File: src/rtl/banner_scroller_if.sv
// rtl/banner_scroller_if.sv - row handshake bundle between banner_scroller and the LED row driver
// Modports:
//   master : drives row_valid, row_index, row_pixels; samples row_ready
//   slave  : samples row_valid, row_index, row_pixels; drives row_ready
interface banner_scroller_if #(
    parameter int WIN = 16
);
    logic           row_valid;
    logic           row_ready;
    logic [3:0]     row_index;
    logic [WIN-1:0] row_pixels;

    modport master (
        output row_valid,
        output row_index,
        output row_pixels,
        input  row_ready
    );

    modport slave (
        input  row_valid,
        input  row_index,
        input  row_pixels,
        output row_ready
    );
endinterface

File: src/rtl/banner_scroller.sv
// rtl/banner_scroller.sv - banner ROM row reader with horizontal scroll window
// Optional feature macro: BANNER_SCROLL_EN (defined = scrolling; undefined = offset fixed at 0)
// Ports:
//   i_clk, i_rst   : clock, synchronous active-high reset
//   i_enable       : frames run continuously while high
//   o_rom_addr     : ROM row address (ROM registers it, data returns next cycle)
//   i_rom_data     : ROM word, column 0 in the MSB
//   o_frame_done   : one-cycle pulse after the last row of a frame is accepted
//   o_offset       : current scroll offset, 0..WIDTH-1
//   row_bus        : row_valid/row_ready handshake carrying row_index and row_pixels
module banner_scroller #(
    parameter int ROWS      = 15,
    parameter int WIDTH     = 71,
    parameter int WIN       = 16,
    parameter int FRAME_DIV = 4
) (
    input  logic              i_clk,
    input  logic              i_rst,
    input  logic              i_enable,
    output logic [4:0]        o_rom_addr,
    input  logic [WIDTH-1:0]  i_rom_data,
    output logic              o_frame_done,
    output logic [6:0]        o_offset,
    banner_scroller_if.master row_bus
);

    if (FRAME_DIV < 1) begin : g_frame_div_check
        $error("banner_scroller: FRAME_DIV must be at least 1");
    end

    typedef enum logic [1:0] {
        S_IDLE,
        S_ADDR,
        S_FETCH,
        S_PRESENT
    } state_t;

    state_t               r_state;
    state_t               w_state_next;
    logic [3:0]           r_row;
    logic [WIN-1:0]       r_pixels;
    logic                 r_frame_done;
    logic                 w_row_valid;
    logic                 w_accept;
    logic                 w_last_row;
    logic                 w_frame_end;
    logic [6:0]           w_offset;
    logic [2*WIDTH-1:0]   w_dbl_word;
    logic [7:0]           w_shift;
    logic [WIN-1:0]       w_window;

    assign w_accept    = (r_state == S_PRESENT) && row_bus.row_ready;
    assign w_last_row  = (r_row == 4'(ROWS - 1));
    assign w_frame_end = w_accept && w_last_row;

    // State register
    always_ff @(posedge i_clk) begin
        if (i_rst) begin
            r_state <= S_IDLE;
        end else begin
            r_state <= w_state_next;
        end
    end

    // Next state and handshake output; enable is only consulted in IDLE and
    // at the end of a frame, so a frame in flight always runs to completion.
    always_comb begin
        w_state_next = r_state;
        w_row_valid  = 1'b0;
        case (r_state)
            S_IDLE: begin
                if (i_enable) begin
                    w_state_next = S_ADDR;
                end
            end
            S_ADDR: begin
                w_state_next = S_FETCH;
            end
            S_FETCH: begin
                w_state_next = S_PRESENT;
            end
            S_PRESENT: begin
                w_row_valid = 1'b1;
                if (row_bus.row_ready) begin
                    if (w_last_row && !i_enable) begin
                        w_state_next = S_IDLE;
                    end else begin
                        w_state_next = S_ADDR;
                    end
                end
            end
            default: begin
                w_state_next = S_IDLE;
            end
        endcase
    end

    // Row counter doubles as the ROM address, so it only moves on acceptance.
    always_ff @(posedge i_clk) begin
        if (i_rst) begin
            r_row        <= '0;
            r_pixels     <= '0;
            r_frame_done <= 1'b0;
        end else begin
            r_frame_done <= w_frame_end;
            if (w_accept) begin
                r_row <= w_last_row ? 4'd0 : r_row + 4'd1;
            end
            if (r_state == S_FETCH) begin
                r_pixels <= w_window;
            end
        end
    end

`ifdef BANNER_SCROLL_EN
    localparam int FCW = (FRAME_DIV > 1) ? $clog2(FRAME_DIV) : 1;

    logic [FCW-1:0] r_frame_cnt;
    logic [6:0]     r_offset;

    // Offset moves in the same edge that raises frame_done, so the whole of
    // the next frame sees the new value.
    always_ff @(posedge i_clk) begin
        if (i_rst) begin
            r_frame_cnt <= '0;
            r_offset    <= '0;
        end else if (w_frame_end) begin
            if (r_frame_cnt == FCW'(FRAME_DIV - 1)) begin
                r_frame_cnt <= '0;
                r_offset    <= (r_offset == 7'(WIDTH - 1)) ? 7'd0 : r_offset + 7'd1;
            end else begin
                r_frame_cnt <= r_frame_cnt + 1'b1;
            end
        end
    end

    assign w_offset = r_offset;
`else
    assign w_offset = '0;
`endif

    // Two copies of the word back to back make the wrap past column WIDTH-1
    // a plain right shift: column c sits at bit 2*WIDTH-1-c, so the window
    // whose MSB is column offset starts WIN bits above bit 2*WIDTH-WIN-offset.
    assign w_dbl_word = {i_rom_data, i_rom_data};
    assign w_shift    = 8'(2 * WIDTH - WIN) - {1'b0, w_offset};
    assign w_window   = WIN'(w_dbl_word >> w_shift);

    assign o_rom_addr         = {1'b0, r_row};
    assign o_frame_done       = r_frame_done;
    assign o_offset           = w_offset;
    assign row_bus.row_valid  = w_row_valid;
    assign row_bus.row_index  = r_row;
    assign row_bus.row_pixels = r_pixels;

endmodule

File: src/flat_wrapper.sv
// flat-port wrapper written by rule: the top's interface ports become plain ports
module banner_scroller_flat 
#(
    parameter int ROWS      = 15,
    parameter int WIDTH     = 71,
    parameter int WIN       = 16,
    parameter int FRAME_DIV = 4
)
  (i_clk, i_rst, i_enable, o_rom_addr, i_rom_data, o_frame_done, o_offset, row_bus_row_valid, row_bus_row_index, row_bus_row_pixels, row_bus_row_ready);
  banner_scroller_if #(.WIN(WIN)) row_bus_i ();
  input  logic i_clk;
  input  logic i_rst;
  input  logic i_enable;
  output logic [4:0] o_rom_addr;
  input  logic [WIDTH-1:0] i_rom_data;
  output logic o_frame_done;
  output logic [6:0] o_offset;
  output wire logic [$bits(row_bus_i.row_valid)-1:0] row_bus_row_valid;
  output wire logic [$bits(row_bus_i.row_index)-1:0] row_bus_row_index;
  output wire logic [$bits(row_bus_i.row_pixels)-1:0] row_bus_row_pixels;
  input wire logic [$bits(row_bus_i.row_ready)-1:0] row_bus_row_ready;
  assign row_bus_row_valid = row_bus_i.row_valid;
  assign row_bus_row_index = row_bus_i.row_index;
  assign row_bus_row_pixels = row_bus_i.row_pixels;
  assign row_bus_i.row_ready = row_bus_row_ready;
  banner_scroller #(.ROWS(ROWS), .WIDTH(WIDTH), .WIN(WIN), .FRAME_DIV(FRAME_DIV)) u_core (.i_clk(i_clk), .i_rst(i_rst), .i_enable(i_enable), .o_rom_addr(o_rom_addr), .i_rom_data(i_rom_data), .o_frame_done(o_frame_done), .o_offset(o_offset), .row_bus(row_bus_i));
endmodule
File: config.mk
export PLATFORM = asap7
export DESIGN_NAME = banner_scroller_flat
export DESIGN_NICKNAME = d
export VERILOG_FILES = /design/src/rtl/banner_scroller_if.sv /design/src/rtl/banner_scroller.sv /design/src/flat_wrapper.sv
export SDC_FILE = /design/constraint.sdc
export NUM_CORES = 1
export LEC_CHECK = 0
export BUFFER_PORTS_ARGS = -buffer_cell BUFx2_ASAP7_75t_R
export CAP_MARGIN = 20
export CORE_MARGIN = 1
export CORE_UTILIZATION = 42
export CORNER = BC
export DETAILED_ROUTE_END_ITERATION = 10
export GPL_TIMING_DRIVEN = 0
export PLACE_DENSITY = 0.86
export SYNTH_ARGS = -nofsm -noshare
export SYNTH_HDL_FRONTEND = slang
export SYNTH_SLANG_ARGS = --single-unit
File: constraint.sdc
# times in ps, capacitances in fF
create_clock -name i_clk -period 320 [get_ports i_clk]
set_clock_uncertainty 20 [all_clocks]
set_input_delay 64 -clock i_clk [delete_from_list [all_inputs] [get_ports i_clk]]
set_output_delay 64 -clock i_clk [all_outputs]
set_load 1 [all_outputs]
==> metrics.txt, run 1 <==
Max VDD drop=2.85 mV; final wirelength=307 um; grt M3 use=10.9%; Max clock buf depth=2; grt ovf=0; Critical Path AT=147 ps; CTS Sinks=23; chip width=8.12 um; drt first pass iters=2; post-synthesis async set-or-reset flop share=0%; GR Util M2=12.6%; Die Ht=8.12 um; status=finished, final reports clean; # fillers=196; Final ANT Viol Nets=0; sw frac=26.4%; CTS resizes=0; wire per inst=1.37 um; Max-Slew Margin vs Limit=86.2%; Leakage=0.0127 uW; Mapped Cells=124; largest net degree at the start of global routing=13; cts bufs inserted=3; PwrDens=10700 mW/mm2; Final Hold Vio Count=0; hold_buf cts=0; power after layout=224 uW; RSZ-0062 raised after global routing=false; Yosys Warn Count=1; critical path, cell by cell=INVx1 -> BUFx2 -> BUFx2; DRC Markers=0; CP startpoint kind=flop; H-Tree Depth=1; Worst Setup Path Type=flop to output port; share of layout cells above drive strength 1=50.6%; P_int=165 uW; worst hold margin=17.9 ps; die area=66.0 um2; first-pass GRT wire length=507 um; area post-placement=20.6 um2; Slowest cell on crit path=DFFHQNx1; ranking of synthesized cells by area=DFFHQNx1 43%, OA211x2 12%, OR3x1 9.4%; flops & latches, synth=23; setup violators final=0; Worst Hold Class=primary input to flop; post-CTS setup buffer count=0; crit path time final=230 ps; Worst-Margin Slew=44.0 ps; crit-path max cell delay=58 ps; io pins=109; nets=256; most used routing layer=M2; DR vias=1236; Reg clk slew, reported paths=28 ps; fmax=4.34 GHz; Core Area=35.9 um2; Comb pwr share=23.2%; Psw=58.9 uW; synthesized area=15.7 um2; Layout area overhead=32.8%; Antenna diodes=0; final design instance area without fill=20.9 um2; Critical Path RT=236 ps; Clock power frac=22.0%; Clk Latency, worst-skew pair=35 ps; vias per inst=5.52; GPL Wtd Cong=0.473; post-synthesis sequential area ratio=42.6%; CTS tree=done; Avg Inst Size Synth=0.127 um2; Sequential Power Share=54.8%; initial core utilization=43.8%; number of distinct library cells after synthesis=25; clk root buf=BUFx2; std cell rows=22; leading area contributor after synthesis=DFFHQNx1; Pins Over Slew Limit=0; post-synth top area share=42.6%; Top FF cell, synth=DFFHQNx1; Max-Cap Viols=0; port buffer count=45; crit end category=output port; most used cell along the critical path=BUFx2; crit path max fanout=6; 1st-iter DRT viols=21; Total GRT Usage=6.04%; vias in the first global route=1152; setup_tns=0 ps; dpl hpwl=248 um; M4 Track Usage GR=2.81%; fin crit share=72.0%
power by group through the flow:
stage	clock network (uW)	registers, uW	logic (uW)
6_report	49.2	123	51.8
5_1_grt	52.8	123	54.7
4_1_cts	49.9	123	52.1
3_5_place_dp	0	127	51.9
3_3_place_gp	0	127	51.7
2_1_floorplan	0	127	35.4
cell usage in the layout (no fill, tap or decap), drive strengths merged:
master / netlist / layout
AND2: 2 / 2
AND3: 4 / 4
AND4: 1 / 1
AND5: 1 / 1
AO21: 2 / 2
AO32: 1 / 1
AOI21: 1 / 1
AOI211: 1 / 1
AOI221: 2 / 2
BUF: 19 / 68
DFFHQN: 23 / 23
INV: 25 / 25
NAND2: 1 / 1
NOR2: 2 / 2
OA21: 2 / 2
OA211: 16 / 16
OR3: 17 / 17
OR4: 1 / 1
OR5: 2 / 2
TIELO: 1 / 8
cell usage after synthesis (2+ instances only):
cell type / number
DFFHQNx1: 23
OA21x2: 2
BUFx6f: 2
AO21x1: 2
INVx1: 24
OR5x1: 2
OA211x2: 16
AND3x1: 4
AND2x2: 2
OR3x1: 17
BUFx2: 15
AOI221x1: 2
path summary, 6_finish.rpt:
path         cells past startpoint                                       start                                          to  slack, ps
max                              3    u_core.row_bus.row_index[0]$_SDFFE_PP0P_                        row_bus_row_index[0]         90
min                              2                                       i_rst              u_core.r_state[1]$_SDFFE_PP0P_         18
max reg2reg                      4              u_core.r_state[1]$_SDFFE_PP0P_    u_core.row_bus.row_index[1]$_SDFFE_PP0P_        156
min reg2reg                      2  u_core.row_bus.row_pixels[10]$_SDFFE_PP0P_  u_core.row_bus.row_pixels[10]$_SDFFE_PP0P_         33
critical path, delay by kind of cell (launching register included):
kind,cells,cell delay [ps]
buffers and inverters,3,53
DFF,1,58
sequential cells by signal, summed over array words and instances, names as in the netlist:
signal                     cells
u_core.o_frame_done            1
u_core.r_state                 2
u_core.row_bus.row_index       4
u_core.row_bus.row_pixels     16
cell families (layout without fill, tap and decap cells):
logic type | Yosys count | count (layout) | share of synthesized area, %
other cells | 1 | 8 | 0.278
simple gates | 31 | 31 | 19.4
flops | 23 | 23 | 42.6
compound gates | 25 | 25 | 19.4
buf+inv | 44 | 93 | 18.2
routing by layer:
layer / wire [um] / share of wire (%)
M4: 36 / 12
M6: 0 / 0
M2: 119 / 39
M5: 22 / 7.2
M7: 0 / 0
M3: 129 / 42
final cells by class:
| class | instances | area (um2) | share of cell area (%) |
|---|---|---|---|
| tie cells | 8 | 0.350 | 1.67 |
| flip-flops and latches | 23 | 6.71 | 32.1 |
| clock buffers | 4 | 0.292 | 1.39 |
| well taps | 44 | 1.28 | 6.14 |
| inverters | 25 | 1.14 | 5.44 |
| plain buffers | 19 | 1.74 | 8.30 |
| multi-input cells | 56 | 6.12 | 29.3 |
| repair buffers | 45 | 3.28 | 15.7 |
per-stage QoR:
step	cells	util [%]	setup slack, ps
floorplan	131	-	148
global route	224	58.2	83.3
detailed placement	220	57.4	131
global placement	220	57.4	132
CTS	224	58.2	88.7
finish	224	58.2	89.5
Power figures use the tool's default switching activity.
==> inputs of run 2 (changes only) <==
Settings changed: CORE_UTILIZATION 42 to 36, PLACE_DENSITY 0.86 to 0.79.
Clock period 320 ps to 200 ps, I/O delays scaled along.
==> run 2 against run 1 <==
Against the previous run:
- wire length increased by 3.3%
- clock-buffer cell count did not move
- critical path type unchanged
- highest routed layer unchanged
- worst setup slack worse by 83 ps
- worst hold slack worse by 13 ps
- combinational power up 63%
- largest power group unchanged
==> metrics.txt, run 2 (synthesized netlist as in run 1, its figures left out) <==
CTS tree=done (unchanged); Worst Setup Path Type=flop to output port (unchanged); M4 wire len=35 um (was 36 um); WL M3=129 um (unchanged); io pins=109 (unchanged); FF-to-FF End=u_core.row_bus.row_pixels[7]$_SDFFE_PP0P_ (was u_core.row_bus.row_index[1]$_SDFFE_PP0P_); Antenna diodes=0 (unchanged); fin crit share=96.8%; initial core utilization=37.2% (was 43.8%); final wirelength=317 um (was 307 um); DRC Markers=0 (unchanged); crit path max fanout=6 (unchanged); Max clock buf depth=2 (unchanged); dpl hpwl=251 um (was 248 um); fmax=5.17 GHz; placed cells=224 (was 220); Leakage=0.0130 uW (was 0.0127 uW); crit-path max cell delay=55 ps (was 58 ps); Slowest cell on crit path=DFFHQNx2 (was DFFHQNx1); flop2flop setup slack=37 ps (was 156 ps); CTS Sinks=23 (unchanged); CP startpoint kind=flop (unchanged); largest net degree at the start of global routing=13 (unchanged); grt ovf=0 (unchanged); first-pass GRT wire length=499 um (was 507 um); share of layout cells above drive strength 1=52.2% (was 50.6%); R2R depth=4 (unchanged); setup_tns=0 ps (unchanged); DR vias=1252 (was 1236); Final Hold Vio Count=0 (unchanged); PwrDens=16900 mW/mm2 (was 10700 mW/mm2); wire per inst=1.38 um (was 1.37 um); Max-Slew Margin vs Limit=87.6% (was 86.2%); most used cell along the critical path=BUFx2 (unchanged); P_int=264 uW (was 165 uW); crit path time final=194 ps; most common cell after layout, fill and taps aside=BUFx2 (unchanged); RR Startpoint=u_core.r_state[1]$_SDFFE_PP0P_ (unchanged); nets=258 (was 256); Die Ht=8.61 um (was 8.12 um); Comb pwr share=23.5% (was 23.2%); Critical Path RT=140 ps (was 236 ps); chip width=8.61 um (was 8.12 um); cts bufs inserted=3 (unchanged); Worst-Margin Slew=39.8 ps (was 44.0 ps); Sequential Power Share=54.6% (was 54.8%); setup violators final=0 (unchanged); drt first pass iters=2 (unchanged); Clk Latency, worst-skew pair=35 ps (about the same); # fillers=245 (was 196); Pins Over Slew Limit=0 (unchanged); crit path to=row_bus_row_index[1] (was row_bus_row_index[0]); Final ANT Viol Nets=0 (unchanged); most frequent cells in the layout=65 x BUFx2, 24 x INVx1, 21 x DFFHQNx1 (was 64 x BUFx2, 24 x INVx1, 23 x DFFHQNx1); Max VDD drop=3.48 mV (was 2.85 mV); Core Area=42.3 um2 (was 35.9 um2); Max-Cap Viols=0 (unchanged); sw frac=26.3% (was 26.4%); 1st-iter DRT viols=16 (was 21); Critical Path AT=134 ps (was 147 ps); die area=74.2 um2 (was 66.0 um2); worst setup path start=u_core.row_bus.row_index[1]$_SDFFE_PP0P_ (was u_core.row_bus.row_index[0]$_SDFFE_PP0P_); std cell rows=24 (was 22); Psw=94.1 uW (was 58.9 uW); critical path, cell by cell=INVx1 -> BUFx2 -> BUFx2 (unchanged); vias in the first global route=1121 (was 1152); status=finished, final reports clean (unchanged); crit end category=output port (unchanged); Reg clk slew, reported paths=28 ps (about the same); Worst Hold Class=primary input to flop (unchanged); H-Tree Depth=1 (unchanged); clk root buf=BUFx2 (unchanged); Routed M2 length=130 um (was 119 um); Clock power frac=21.8% (was 22.0%); RSZ-0062 raised after global routing=false (unchanged); Total GRT Usage=5.19% (was 6.04%); vias per inst=5.44 (was 5.52); GPL Wtd Cong=0.499 (was 0.473); Layout area overhead=34.7% (was 32.8%); Largest register FFs=16 (unchanged); port buffer count=45 (unchanged); Final Non-Filler Cells=230 (was 224)
## run 2: cell count changes in the layout (fill, tap and decap cells not counted)
cell and change:
DFFHQNx2 +2, DFFHQNx1 -2, BUFx2 +1, BUFx3 +1
## run 2: final cells by class
type                       count  area (um2)  share of cell area, %
multi-input combinational     56        6.12                   28.9
tap                           48        1.40                   6.60
sequential                    23        6.74                   31.8
buffer                        19        1.74                   8.18
inverter                      25        1.14                   5.36
timing repair buffer          47        3.44                   16.2
clock buffer                   4       0.292                   1.37
tie                            8       0.350                   1.65
## run 2: worst max-delay path, delay by kind of cell, from the launching register on
family	cells	cell delay, ps
buffers and inverters	3	43
DFF	1	55
## run 2: how the worst min path moves through the flow
stage / start / endpoint / slack [ps] / cells after the start
2_1_floorplan: i_rst / u_core.r_state[1]$_SDFFE_PP0P_ / 16 / 1
3_3_place_gp: u_core.row_bus.row_pixels[4]$_SDFFE_PP0P_ / u_core.row_bus.row_pixels[4]$_SDFFE_PP0P_ / 31 / 2
3_5_place_dp: u_core.row_bus.row_pixels[13]$_SDFFE_PP0P_ / u_core.row_bus.row_pixels[13]$_SDFFE_PP0P_ / 31 / 2
4_1_cts: i_rst / u_core.r_state[1]$_SDFFE_PP0P_ / 4 / 3
5_1_grt: i_rst / u_core.row_bus.row_index[1]$_SDFFE_PP0P_ / 5 / 3
6_report: i_rst / u_core.r_state[1]$_SDFFE_PP0P_ / 5 / 3
## run 2: what timing repair did
item | in CTS | in global routing
setup buffers | 1 | 0
resized for setup | 1 | 1
endpoints found under the hold margin | 2 | 0
hold buffers | 1 | 0
setup endpoints to repair | 1 | 1
## run 2: per-layer routing
layer,part of all wire (%),vias up,track usage (%)
M2,41,622,11.8
M7,0,-,0
M5,6.6,0,3.16
M6,0,0,0
M1,-,516,-
M3,41,89,8.69
M4,11,25,1.97
## run 2: through the flow
| stage | utilization [%] | total power, uW | instance area (um2) | hold WS (ps) | setup WS [ps] |
|---|---|---|---|---|---|
| floorplan | - | 259 | 16.1 | 15.8 | 43.6 |
| global placement | 49.0 | 285 | 20.7 | 31.0 | 34.7 |
| detailed placement | 49.0 | 286 | 20.7 | 31.2 | 35.4 |
| CTS | 50.1 | 360 | 21.2 | 4.17 | 4.12 |
| global route | 50.1 | 368 | 21.2 | 5.10 | 0.172 |
| finish | 50.1 | 358 | 21.2 | 5.05 | 6.43 |
## run 2: power by group through the flow
stage,logic (uW),registers (uW),clock network [uW]
finish,84.3,196,78.2
floorplan,56.6,203,0
global route,88.3,196,83.9
global placement,82.6,203,0
CTS,84.6,196,80.1
detailed placement,83.1,203,0
==> inputs of run 3 (changes only) <==
Settings changed: BUFFER_PORTS_ARGS -buffer_cell BUFx2_ASAP7_75t_R to not set, CORE_UTILIZATION 36 to 45, DONT_BUFFER_PORTS set to 1, PLACE_DENSITY 0.79 to 0.65.
==> run 3 against run 2 <==
Against the previous run:
- wire length shrank 1.9%
- final cell count shrank 20%
- largest cell class unchanged
- global-route usage grew 1.1 points
- final area shrank 15%
- utilization grew 3.9 points
- die area shrank 16%
- register-to-register slack lost 8 ps
- combinational power shrank 22%
- critical path type unchanged
- via count shrank 12%
==> metrics.txt, run 3 (synthesized netlist as in run 1, its figures left out) <==
fmax=5.15 GHz (was 5.17 GHz); GR Util M2=11.9% (was 11.8%); post-CTS setup buffer count=0 (was 1); Core Area=33.4 um2 (was 42.3 um2); Leakage=0.0106 uW (was 0.0130 uW); Clk Latency, worst-skew pair=35 ps (about the same); Layout area overhead=14.4% (was 34.7%); Reg clk slew, reported paths=28 ps (about the same); CTS tree=done (unchanged); port buffer count=0 (was 45); Max-Slew Margin vs Limit=87.7% (was 87.6%); most frequent cells in the layout=25 x BUFx2, 24 x INVx1, 22 x DFFHQNx1 (was 65 x BUFx2, 24 x INVx1, 21 x DFFHQNx1); io pins=109 (unchanged); drt first pass iters=2 (unchanged); M4 Track Usage GR=4.61% (was 1.97%); dpl hpwl=242 um (was 251 um); area of the multi-input gates=6.12 um2 (unchanged); grt M3 use=11.3% (was 8.69%); worst hold margin=1.73 ps (was 5.05 ps); Antenna diodes=0 (unchanged); power after layout=342 uW (was 358 uW); CTS Sinks=23 (unchanged); grt ovf=0 (unchanged); Worst-Margin Slew=39.3 ps (was 39.8 ps); setup_tns=0 ps (unchanged); Max clock buf depth=2 (unchanged); flop2flop setup slack=29 ps (was 37 ps); Largest register FFs=16 (unchanged); final wirelength=311 um (was 317 um); largest net degree at the start of global routing=13 (unchanged); crit path time final=194 ps (about the same); 1st-iter DRT viols=35 (was 16); final design instance area without fill=18.0 um2 (was 21.2 um2); GPL Wtd Cong=0.535 (was 0.499); vias in the first global route=1117 (was 1121); fin crit share=97.1% (was 96.8%); most common cell after layout, fill and taps aside=BUFx2 (unchanged); clk root buf=BUFx2 (unchanged); Pins Over Slew Limit=0 (unchanged); first-pass GRT wire length=489 um (was 499 um); placed cells=173 (was 224); H-Tree Depth=1 (unchanged); Final Hold Vio Count=0 (unchanged); vias per inst=6.01 (was 5.44); Worst Hold Class=primary input to flop (unchanged); crit path max fanout=6 (unchanged); DRC Markers=0 (unchanged); initial core utilization=47.2% (was 37.2%); Max-Cap Viols=0 (unchanged); status=finished, final reports clean (unchanged); CP startpoint kind=flop (unchanged); # fillers=185 (was 245); cts bufs inserted=3 (unchanged); share of layout cells above drive strength 1=37.6% (was 52.2%); Critical Path AT=134 ps (about the same); area post-placement=17.3 um2 (was 20.7 um2); Worst Setup Path Type=flop to output port (unchanged); critical path, cell by cell=INVx1 -> BUFx2 (was INVx1 -> BUFx2 -> BUFx2); std cell rows=21 (was 24); Critical Path RT=140 ps (about the same); Die Ht=7.92 um (was 8.61 um); Max VDD drop=9.31 mV (was 3.48 mV); setup violators final=0 (unchanged); Slowest cell on crit path=DFFHQNx2 (unchanged); Total GRT Usage=6.34% (was 5.19%); DR vias=1099 (was 1252); Final Non-Filler Cells=183 (was 230); die area=62.6 um2 (was 74.2 um2); most used routing layer=M2 (unchanged); PwrDens=19000 mW/mm2 (was 16900 mW/mm2); Sequential Area=6.72 um2 (was 6.74 um2); nets=217 (was 258); chip width=7.92 um (was 8.61 um); RSZ-0062 raised after global routing=false (unchanged); Final ANT Viol Nets=0 (unchanged); wire per inst=1.70 um (was 1.38 um); crit end category=output port (unchanged); crit-path max cell delay=57 ps (was 55 ps)
[run 3: changes by cell type in the layout (fill, tap and decap cells not counted), sizes merged]
| cell | before | now |
|---|---|---|
| BUF | 70 | 29 |
[run 3: path summary, 6_finish.rpt]
path	startpoint	to	depth (start not counted)
max	u_core.row_bus.row_index[0]$_SDFFE_PP0P_	row_bus_row_index[0]	2
min	i_rst	u_core.row_bus.row_index[3]$_SDFFE_PP0P_	3
max reg2reg	u_core.r_state[1]$_SDFFE_PP0P_	u_core.row_bus.row_index[1]$_SDFFE_PP0P_	5
min reg2reg	u_core.row_bus.row_index[3]$_SDFFE_PP0P_	u_core.row_bus.row_index[3]$_SDFFE_PP0P_	2
[run 3: timing repair]
| item | 4_1_cts | 5_1_grt |
|---|---|---|
| endpoints found under the setup margin | 0 | 1 |
| gates resized for setup | 0 | 1 |
| hold buffers | 6 | 0 |
| hold endpoints to repair | 6 | 0 |
[run 3: layer usage]
| layer | part of all wire (%) | wire length, um |
|---|---|---|
| M2 | 33 | 103 |
| M3 | 41 | 129 |
| M4 | 16 | 50 |
| M5 | 9.0 | 28 |
| M6 | 0 | 0 |
| M7 | 0 | 0 |
[run 3: power by group]
part	leakage, uW	internal, uW	switching (uW)
Clock	0.000174	26.9	53.6
Combinational	0.00663	32.0	33.8
Sequential	0.00380	191	4.82
[run 3: through the flow]
stage	setup slack (ps)	utilization, %
floorplan	43.6	-
global placement	36.9	51.8
detailed placement	36.2	51.8
CTS	3.22	54.0
global route	3.13	54.0
finish	5.85	54.0
[run 3: cell type report]
type	instances	share of cell area, %
buffer	19	9.63
tie	8	1.94
tap	42	6.80
clock buffer	4	1.62
inverter	25	6.31
sequential	23	37.3
timing repair buffer	6	2.43
multi-input combinational	56	34.0
[run 3: critical path: cells and delay by family (launching register included)]
kind,cells,cell delay (ps)
flops,1,57
buf+inv,2,41
